==> config.mk <==
export PLATFORM = asap7
export DESIGN_NAME = apb_req_arb_flat
export DESIGN_NICKNAME = d
export VERILOG_FILES = /design/src/rtl/apb_req_arb_if.sv /design/src/rtl/apb_req_arb.sv /design/src/flat_wrapper.sv
export SDC_FILE = /design/constraint.sdc
export NUM_CORES = 1
export LEC_CHECK = 0
export ABC_CLOCK_PERIOD_IN_PS = 350
export BUFFER_PORTS_ARGS = -buffer_cell BUFx2_ASAP7_75t_R
export CORE_ASPECT_RATIO = 1.5
export CORE_MARGIN = 1
export CORE_UTILIZATION = 50
export CORNER = TC
export DETAILED_ROUTE_END_ITERATION = 8
export GPL_TIMING_DRIVEN = 0
export PLACE_DENSITY = 0.8
export SYNTH_ARGS = -nofsm -noshare
export SYNTH_HDL_FRONTEND = slang
export SYNTH_SLANG_ARGS = --single-unit
==> constraint.sdc <==
# times in ps, capacitances in fF
create_clock -name clk_100m -period 350 [get_ports clk_100m]
set_clock_uncertainty 15 [all_clocks]
set_input_delay 17.5 -clock clk_100m [delete_from_list [all_inputs] [get_ports clk_100m]]
set_output_delay 17.5 -clock clk_100m [all_outputs]
set_load 5 [all_outputs]
==> src/rtl/apb_req_arb_if.sv <==
// apb_req_arb_if: requester-side and APB-side signals of apb_req_arb.
// The master modport is the arbiter's view, because it masters the APB bus.
// The slave modport is the view of the requesters and the register file.
interface apb_req_arb_if #(
  parameter int unsigned ADDR_W = 21,
  parameter int unsigned DATA_W = 16
);
  logic              m0_req;
  logic              m0_write;
  logic [ADDR_W-1:0] m0_addr;
  logic [DATA_W-1:0] m0_wdata;
  logic              m0_done;
  logic [DATA_W-1:0] m0_rdata;
  logic              m0_err;

  logic              m1_req;
  logic              m1_write;
  logic [ADDR_W-1:0] m1_addr;
  logic [DATA_W-1:0] m1_wdata;
  logic              m1_done;
  logic [DATA_W-1:0] m1_rdata;
  logic              m1_err;

  logic [ADDR_W-1:0] req_paddr;
  logic              req_pwrite;
  logic              req_psel;
  logic              req_penable;
  logic [DATA_W-1:0] req_pwdata;
  logic              req_pready;
  logic [DATA_W-1:0] req_prdata;
  logic              req_pslverr;

  logic              arb_busy;
  logic              timeout_evt;

  modport master (
    input  m0_req, m0_write, m0_addr, m0_wdata,
    output m0_done, m0_rdata, m0_err,
    input  m1_req, m1_write, m1_addr, m1_wdata,
    output m1_done, m1_rdata, m1_err,
    output req_paddr, req_pwrite, req_psel, req_penable, req_pwdata,
    input  req_pready, req_prdata, req_pslverr,
    output arb_busy, timeout_evt
  );

  modport slave (
    output m0_req, m0_write, m0_addr, m0_wdata,
    input  m0_done, m0_rdata, m0_err,
    output m1_req, m1_write, m1_addr, m1_wdata,
    input  m1_done, m1_rdata, m1_err,
    input  req_paddr, req_pwrite, req_psel, req_penable, req_pwdata,
    output req_pready, req_prdata, req_pslverr,
    input  arb_busy, timeout_evt
  );
endinterface

==> src/rtl/apb_req_arb.sv <==
// apb_req_arb: two-requester round-robin arbiter driving one APB request bus
// (clk_100m domain). It sequences SETUP/ACCESS for the granted port and
// returns read data and error to it. All outputs are registered.
// Optional ACCESS-phase abort is enabled by defining APB_ARB_TIMEOUT_EN.
module apb_req_arb #(
  parameter int unsigned ADDR_W      = 21,
  parameter int unsigned DATA_W      = 16,
  parameter int unsigned TIMEOUT_CYC = 256
) (
  input logic           clk_100m,
  input logic           rst_100m,
  apb_req_arb_if.master bus
);
  localparam logic [1:0] ST_IDLE   = 2'd0;
  localparam logic [1:0] ST_SETUP  = 2'd1;
  localparam logic [1:0] ST_ACCESS = 2'd2;
  localparam logic [1:0] ST_DONE   = 2'd3;

  if (TIMEOUT_CYC < 2 || TIMEOUT_CYC > 65535) begin : g_bad_timeout
    $error("apb_req_arb: TIMEOUT_CYC must be in 2..65535");
  end

  logic [1:0]        r_state;
  logic              r_ptr;
  logic              r_gnt;
  logic              r_busy;
  logic              r_psel;
  logic              r_penable;
  logic [ADDR_W-1:0] r_paddr;
  logic              r_pwrite;
  logic [DATA_W-1:0] r_pwdata;
  logic              r_m0_done;
  logic              r_m1_done;
  logic [DATA_W-1:0] r_m0_rdata;
  logic [DATA_W-1:0] r_m1_rdata;
  logic              r_m0_err;
  logic              r_m1_err;

  logic              w_both;
  logic              w_any;
  logic              w_sel;
  logic              w_fin;
  logic              w_err;
  logic              w_rd_load;
  logic [DATA_W-1:0] w_rd;
  logic              w_tout;

`ifdef APB_ARB_TIMEOUT_EN
  localparam logic [15:0] LP_TO_LAST = 16'(TIMEOUT_CYC - 1);
  logic [15:0] r_tcnt;
  logic        r_tevt;
`endif

  // Arbitration: a lone requester wins; under contention the pointer decides.
  always_comb begin
    w_both = bus.m0_req & bus.m1_req;
    w_any  = bus.m0_req | bus.m1_req;
    w_sel  = w_both ? r_ptr : bus.m1_req;
  end

  // ACCESS completion: pready wins over an abort landing in the same cycle.
  always_comb begin
    w_fin     = 1'b0;
    w_err     = 1'b0;
    w_rd_load = 1'b0;
    w_rd      = '0;
    w_tout    = 1'b0;
    if (r_state == ST_ACCESS) begin
      if (bus.req_pready) begin
        w_fin     = 1'b1;
        w_err     = bus.req_pslverr;
        w_rd_load = ~r_pwrite;
        w_rd      = bus.req_prdata;
      end
`ifdef APB_ARB_TIMEOUT_EN
      else if (r_tcnt == LP_TO_LAST) begin
        w_fin     = 1'b1;
        w_err     = 1'b1;
        w_rd_load = 1'b1;
        w_rd      = '0;
        w_tout    = 1'b1;
      end
`endif
    end
  end

  // Main FSM, bus drive and per-port completion results.
  always_ff @(posedge clk_100m) begin
    if (rst_100m) begin
      r_state    <= ST_IDLE;
      r_ptr      <= 1'b0;
      r_gnt      <= 1'b0;
      r_busy     <= 1'b0;
      r_psel     <= 1'b0;
      r_penable  <= 1'b0;
      r_paddr    <= '0;
      r_pwrite   <= 1'b0;
      r_pwdata   <= '0;
      r_m0_done  <= 1'b0;
      r_m1_done  <= 1'b0;
      r_m0_rdata <= '0;
      r_m1_rdata <= '0;
      r_m0_err   <= 1'b0;
      r_m1_err   <= 1'b0;
    end else begin
      r_m0_done <= w_fin & ~r_gnt;
      r_m1_done <= w_fin & r_gnt;
      if (w_fin) begin
        if (r_gnt) begin
          r_m1_err <= w_err;
          if (w_rd_load) r_m1_rdata <= w_rd;
        end else begin
          r_m0_err <= w_err;
          if (w_rd_load) r_m0_rdata <= w_rd;
        end
      end
      case (r_state)
        ST_IDLE: begin
          if (w_any) begin
            r_gnt   <= w_sel;
            if (w_both) r_ptr <= ~w_sel;
            r_paddr  <= w_sel ? bus.m1_addr  : bus.m0_addr;
            r_pwrite <= w_sel ? bus.m1_write : bus.m0_write;
            r_pwdata <= w_sel ? bus.m1_wdata : bus.m0_wdata;
            r_psel   <= 1'b1;
            r_busy   <= 1'b1;
            r_state  <= ST_SETUP;
          end
        end
        ST_SETUP: begin
          r_penable <= 1'b1;
          r_state   <= ST_ACCESS;
        end
        ST_ACCESS: begin
          if (w_fin) begin
            r_psel    <= 1'b0;
            r_penable <= 1'b0;
            r_state   <= ST_DONE;
          end
        end
        default: begin
          r_busy  <= 1'b0;
          r_state <= ST_IDLE;
        end
      endcase
    end
  end

`ifdef APB_ARB_TIMEOUT_EN
  // ACCESS wait counter (cleared while in SETUP) and abort event pulse.
  always_ff @(posedge clk_100m) begin
    if (rst_100m) begin
      r_tcnt <= '0;
      r_tevt <= 1'b0;
    end else begin
      r_tevt <= w_tout;
      if (r_state == ST_SETUP) r_tcnt <= '0;
      else if (r_state == ST_ACCESS && !bus.req_pready) r_tcnt <= r_tcnt + 16'd1;
    end
  end
  assign bus.timeout_evt = r_tevt;
`else
  assign bus.timeout_evt = 1'b0;
`endif

  assign bus.req_paddr   = r_paddr;
  assign bus.req_pwrite  = r_pwrite;
  assign bus.req_psel    = r_psel;
  assign bus.req_penable = r_penable;
  assign bus.req_pwdata  = r_pwdata;
  assign bus.m0_done     = r_m0_done;
  assign bus.m1_done     = r_m1_done;
  assign bus.m0_rdata    = r_m0_rdata;
  assign bus.m1_rdata    = r_m1_rdata;
  assign bus.m0_err      = r_m0_err;
  assign bus.m1_err      = r_m1_err;
  assign bus.arb_busy    = r_busy;
endmodule

==> src/flat_wrapper.sv <==
// flat-port wrapper written by rule: the top's interface ports become plain ports
module apb_req_arb_flat 
#(
  parameter int unsigned ADDR_W      = 21,
  parameter int unsigned DATA_W      = 16,
  parameter int unsigned TIMEOUT_CYC = 256
)
  (clk_100m, rst_100m, bus_m0_req, bus_m0_write, bus_m0_addr, bus_m0_wdata, bus_m0_done, bus_m0_rdata, bus_m0_err, bus_m1_req, bus_m1_write, bus_m1_addr, bus_m1_wdata, bus_m1_done, bus_m1_rdata, bus_m1_err, bus_req_paddr, bus_req_pwrite, bus_req_psel, bus_req_penable, bus_req_pwdata, bus_req_pready, bus_req_prdata, bus_req_pslverr, bus_arb_busy, bus_timeout_evt);
  apb_req_arb_if #(.ADDR_W(ADDR_W), .DATA_W(DATA_W)) bus_i ();
  input logic clk_100m;
  input logic rst_100m;
  input wire logic [$bits(bus_i.m0_req)-1:0] bus_m0_req;
  input wire logic [$bits(bus_i.m0_write)-1:0] bus_m0_write;
  input wire logic [$bits(bus_i.m0_addr)-1:0] bus_m0_addr;
  input wire logic [$bits(bus_i.m0_wdata)-1:0] bus_m0_wdata;
  output wire logic [$bits(bus_i.m0_done)-1:0] bus_m0_done;
  output wire logic [$bits(bus_i.m0_rdata)-1:0] bus_m0_rdata;
  output wire logic [$bits(bus_i.m0_err)-1:0] bus_m0_err;
  input wire logic [$bits(bus_i.m1_req)-1:0] bus_m1_req;
  input wire logic [$bits(bus_i.m1_write)-1:0] bus_m1_write;
  input wire logic [$bits(bus_i.m1_addr)-1:0] bus_m1_addr;
  input wire logic [$bits(bus_i.m1_wdata)-1:0] bus_m1_wdata;
  output wire logic [$bits(bus_i.m1_done)-1:0] bus_m1_done;
  output wire logic [$bits(bus_i.m1_rdata)-1:0] bus_m1_rdata;
  output wire logic [$bits(bus_i.m1_err)-1:0] bus_m1_err;
  output wire logic [$bits(bus_i.req_paddr)-1:0] bus_req_paddr;
  output wire logic [$bits(bus_i.req_pwrite)-1:0] bus_req_pwrite;
  output wire logic [$bits(bus_i.req_psel)-1:0] bus_req_psel;
  output wire logic [$bits(bus_i.req_penable)-1:0] bus_req_penable;
  output wire logic [$bits(bus_i.req_pwdata)-1:0] bus_req_pwdata;
  input wire logic [$bits(bus_i.req_pready)-1:0] bus_req_pready;
  input wire logic [$bits(bus_i.req_prdata)-1:0] bus_req_prdata;
  input wire logic [$bits(bus_i.req_pslverr)-1:0] bus_req_pslverr;
  output wire logic [$bits(bus_i.arb_busy)-1:0] bus_arb_busy;
  output wire logic [$bits(bus_i.timeout_evt)-1:0] bus_timeout_evt;
  assign bus_i.m0_req = bus_m0_req;
  assign bus_i.m0_write = bus_m0_write;
  assign bus_i.m0_addr = bus_m0_addr;
  assign bus_i.m0_wdata = bus_m0_wdata;
  assign bus_m0_done = bus_i.m0_done;
  assign bus_m0_rdata = bus_i.m0_rdata;
  assign bus_m0_err = bus_i.m0_err;
  assign bus_i.m1_req = bus_m1_req;
  assign bus_i.m1_write = bus_m1_write;
  assign bus_i.m1_addr = bus_m1_addr;
  assign bus_i.m1_wdata = bus_m1_wdata;
  assign bus_m1_done = bus_i.m1_done;
  assign bus_m1_rdata = bus_i.m1_rdata;
  assign bus_m1_err = bus_i.m1_err;
  assign bus_req_paddr = bus_i.req_paddr;
  assign bus_req_pwrite = bus_i.req_pwrite;
  assign bus_req_psel = bus_i.req_psel;
  assign bus_req_penable = bus_i.req_penable;
  assign bus_req_pwdata = bus_i.req_pwdata;
  assign bus_i.req_pready = bus_req_pready;
  assign bus_i.req_prdata = bus_req_prdata;
  assign bus_i.req_pslverr = bus_req_pslverr;
  assign bus_arb_busy = bus_i.arb_busy;
  assign bus_timeout_evt = bus_i.timeout_evt;
  apb_req_arb #(.ADDR_W(ADDR_W), .DATA_W(DATA_W), .TIMEOUT_CYC(TIMEOUT_CYC)) u_core (.clk_100m(clk_100m), .rst_100m(rst_100m), .bus(bus_i));
endmodule
==> After elaboration in Yosys (flattened, before gate mapping) <==
Index checks and enable logic that the tools add are counted.
{ "classes": {"n_addsub": 0, "n_bitwise": 8, "eq_ne": 4, "shift": 0, "n_div": 0, "reduce_logical": 14, "magnitude_cmp": 0, "muxes": 20, "n_mul": 0} }
{ "op_table": {"columns": ["cell", "count"], "rows": [
  ["16-bit two-way mux", 3],
  ["21-bit two-way mux", 1],
  ["2-bit AND reduction", 6],
  ["3-bit AND reduction", 4],
  ["1-bit two-way mux", 10],
  ["1-bit one-hot mux with 2 select lines", 3],
  ["2-bit one-hot mux with 3 select lines", 1],
  ["2-bit two-way mux", 2],
  ["2-bit by 1-bit inequality test with 1-bit output, second input constant", 2],
  ["1-bit NOT", 4],
  ["2-bit nonzero test", 2],
  ["1-bit bitwise AND", 3],
  ["2-bit by 1-bit equality test with 1-bit output, second input constant", 1],
  ["2-bit equality test, second input constant", 1],
  ["2-bit zero test", 1],
  ["2-bit OR reduction", 1],
  ["1-bit bitwise OR", 1]
]} }
{ "totals": {"regBits": 81, "mem_bits_ro": 0, "mem_bits_rw": 0, "mem_count": 0, "wordCells": 61, "input_bits": 98, "latchBits": 0} }

==> Depth between registers and ports, before layout <==
{ "depth": {"depth_word": 4, "ltp_mapped": 7, "ltp_nobuf": 4} }

==> Worst setup path before layout <==
Ideal clock, no wire load.
{ "synth_path": {"path_kind": "flip-flop to flip-flop", "start": "register u_core.r_state[1]", "end": "register u_core.r_m0_rdata[11] (netlist: u_core.bus.m0_rdata[11])", "t_arrival_ps": 219.2, "path_stages_with_launch": 6, "period_less_slack_ps": 252.2, "path_buffers": 1, "slack_ps": 97.8, "path_cell_list": "DFFHQNx1 -> INVx1 -> AND5x1 -> BUFx3 -> AND2x2 -> OA21x2"} }
{ "synth_between": {"elab_chain_len": 3, "word_cells_on_any_way": 5, "cone_classes": "eq/ne: 1; mux: 3; reduce/logical: 1"} }
{ "synth_lines": {"columns": ["element", "line_no", "source"], "rows": [
  ["start, declared", "apb_req_arb.sv:23", "logic [1:0] r_state;"],
  ["start signal, assigned", "apb_req_arb.sv:90", "r_state <= ST_IDLE;"],
  ["start signal, assigned", "apb_req_arb.sv:127", "r_state <= ST_SETUP;"],
  ["start signal, assigned", "apb_req_arb.sv:132", "r_state <= ST_ACCESS;"],
  ["2-bit equality test *", "apb_req_arb.sv:68", "if (r_state == ST_ACCESS) begin"],
  ["1-bit two-way mux", "apb_req_arb.sv:68", null],
  ["3-bit AND reduction (no line)", null, null],
  ["end signal, assigned", "apb_req_arb.sv:114", "if (w_rd_load) r_m0_rdata <= w_rd;"],
  ["end, declared", "apb_req_arb.sv:34", "logic [DATA_W-1:0] r_m0_rdata;"]
]} }
Every way passes the cells marked *; elsewhere a longest branch is shown, timed or not.
A chain may end at the register's enable or synchronous reset.

==> Final worst setup path <==
{ "layout_path": {"start": "register u_core.r_state[1]", "end": "register u_core.r_m0_rdata[12] (netlist: u_core.bus.m0_rdata[12])"} }
Same word-level chain as after synthesis.

==> results.cfg <==
[layout]
mostFrequentLayoutCell = BUFx2
nNetsFinal = 799
final_cell_mix = BUFx2 (277), INVx1 (81), DFFHQNx1 (81)
num_antenna_cells = 0
drive_above_1_share_pct = 64.9
area_growth_pct = 42.1
fin_area_sq_um = 79.2

[clocking]
worstSkewPairLatency_ps = 63
ctsResizeCount = 0
clkSinkCount = 81
cts_buffer_depth = 2
htree_levels = 3
cts_tree = done
numCtsBuffers = 9
clkTransAtPathRegs_ps = 26
clockRootBuffer = BUFx4

[worst_setup_path]
end_kind = register
path_class = register to register
start_kind = register
cp_num_buf_inv = 2
worstPathRequired_ps = 387
crit_path_max_incr_delay_ps = 68
crit_family = simple AND/OR/NAND/NOR gates
cp_max_fo = 10
arrival_ps = 309
crit_chain = INVx1 > AND5x1 > BUFx3 > AND2x2 > OA21x2
slowest_stage = DFFHQNx1

[route]
vias = 4833
wl_per_cell_microns = 1.71
viasPerCell = 6.04
dr.pass1.iters = 4
drt-initial-drc-count = 108
ant_nets = 0
drt_wl_total_mm = 1.37
wl_m3_microns = 692
top_layer = M5
route.detailed.drc = 0
wl_m4_microns = 172
m2_length_microns = 433

[timing]
min_period_ps = 272
slew-limit-headroom_pct = 83.2
hold_viol_final = 0
finalSetupViolCount = 0
fmax_ghz = 3.68
rsz0062_at_grt = no
worst_pin_slew_ps = 53.7
finalSetupTns_ps = 0
finalCritPeriodShare_pct = 77.6
drv_slew = 0

[yosys]
yosysTopAreaCellShare_pct = 42.4
synthAdderAreaFrac_pct = 0
synth_warnings = 1
synth_cell_types = 23
yosysSeqAreaShare_pct = 42.4
synth.area.top_cells = DFFHQNx1 (42%), AND2x2 (11%), AO221x1 (9.9%)
synth-seq-cells = 81
netlist_area_sq_um = 55.7
yosys.area_share.simple_pct = 19.0
synth_comb_area_leader = compound AO/OA/AOI/OAI gates
synth.largest_area_cell = DFFHQNx1
netlist_instances = 441
synth_compound_area_share_pct = 26.0
synthesis.nets = 539
postSynthAreaPerCell_sq_um = 0.126
synth-xor-area-share_pct = 0.575

[placed_design]
gp_congestion = 0.557
place_area_sq_um = 71.1
dp_hpwl_mm = 1.06
portBuffers = 173

[grt]
track_usage_pct = 10.7
grt_max_degree = 15
grt_pass1_vias = 4965
grt_first_pass_wirelength_mm = 2.23
overflow = 0

[flow_run]
cap_violations = 0

[floorplanning]
boundaryPins = 176
die_h_microns = 14.9
dieArea_sq_um = 159
rows = 47
coreArea_sq_um = 109
die_x_microns = 10.6
initial_core_util_pct = 51.2

[worst_hold_path]
hold_path.class = input pin to register

[outcome]
outcome = finished, final reports clean

[pwr]
power_leakage_nw = 74.9
ir_drop_mv = 3.38
p_per_area_nw_per_um2 = 10700
-- where the power goes --
group	internal (mW)	total (mW)	switching [mW]
clock	0.141	0.241	0.100
sequential	0.323	0.335	0.0118
combinational	0.129	0.272	0.143
-- metal layers --
layer,vias up,track usage (%)
M7,-,0
M3,352,23.2
M4,81,5.14
M1,1978,-
M6,0,0
M2,2422,19.6
M5,0,4.06
-- final timing paths --
check | startpoint | cells past startpoint | to | slack, ps
setup / recovery | u_core.r_state[1] | 5 | u_core.bus.m0_rdata[12] | 78
hold / removal | bus_m0_req | 4 | u_core.r_ptr | 2
setup reg to reg | u_core.r_state[1] | 5 | u_core.bus.m0_rdata[12] | 78
hold reg to reg | u_core.r_gnt | 1 | u_core.bus.m0_done | 57
-- worst register-to-register path, delay by kind of cell, from the launching register on --
family / cells / stage delay, ps
flops: 1 / 68
buf+inv: 2 / 72
compound gates: 1 / 21
simple gates: 2 / 85
-- through the flow --
stage	cells	power (mW)	util, %	hold slack, ps	worst slack, ps
2_1_floorplan	441	0.535	-	9.59	97.8
3_3_place_gp	708	0.601	65.2	29.1	83.8
3_5_place_dp	708	0.603	65.2	29.0	79.5
4_1_cts	800	0.849	72.7	0.996	79.4
5_1_grt	800	0.869	72.7	0.574	68.9
6_report	800	0.847	72.7	2.47	78.4
-- flip-flops by register name, indices dropped and copies added (netlist names) --
signal / flops
u_core.bus.req_penable: 1
u_core.bus.req_pwdata: 16
u_core.bus.m1_done: 1
u_core.bus.req_paddr: 21
u_core.r_ptr: 1
u_core.bus.req_psel: 1
u_core.bus.m1_rdata: 16
u_core.bus.m0_done: 1
u_core.bus.m0_rdata: 16
u_core.bus.arb_busy: 1
u_core.bus.m0_err: 1
u_core.r_state: 2
u_core.bus.req_pwrite: 1
u_core.bus.m1_err: 1
u_core.r_gnt: 1
-- timing repair --
action / 4_1_cts / 5_1_grt
setup buffers: 0 / 0
hold buffers: 76 / 0
endpoints found under the hold margin: 77 / 0
setup endpoints to repair: 0 / 0
-- synthesized netlist by cell type --
library cell,n
XOR2x2,1
AO21x1,1
OAI21x1,1
OA21x2,41
OR4x1,1
BUFx3,6
BUFx2,28
BUFx12f,1
INVx1,81
OA211x2,39
XNOR2x2,1
TIELOx1,1
AND2x2,73
AND3x1,7
NOR2x1,31
NAND3x1,1
AND5x1,2
AND2x4,1
AO221x1,38
NAND2x1,2
OR3x1,1
BUFx6f,2
DFFHQNx1,81
-- kinds of logic (layout without fill, tap and decap cells) --
| family | after synthesis | in the layout |
|---|---|---|
| xor gates and xnor gates | 2 | 2 |
| and+or+nand+nor | 119 | 119 |
| other | 1 | 1 |
| DFF | 81 | 81 |
| AOI/OAI and AO/OA | 120 | 120 |
| buffers and inverters | 118 | 383 |
-- layout make-up --
| class | count | area [sq um] |
|---|---|---|
| tie | 1 | 0.0437 |
| sequential | 81 | 23.6 |
| buffer | 37 | 3.12 |
| multi-input combinational | 241 | 25.4 |
| clock buffer | 13 | 2.35 |
| fill | 558 | 29.7 |
| tap | 94 | 2.74 |
| inverter | 81 | 3.54 |
| clock inverter | 3 | 0.248 |
| timing repair buffer | 249 | 18.2 |
Power figures use the tool's default switching activity.
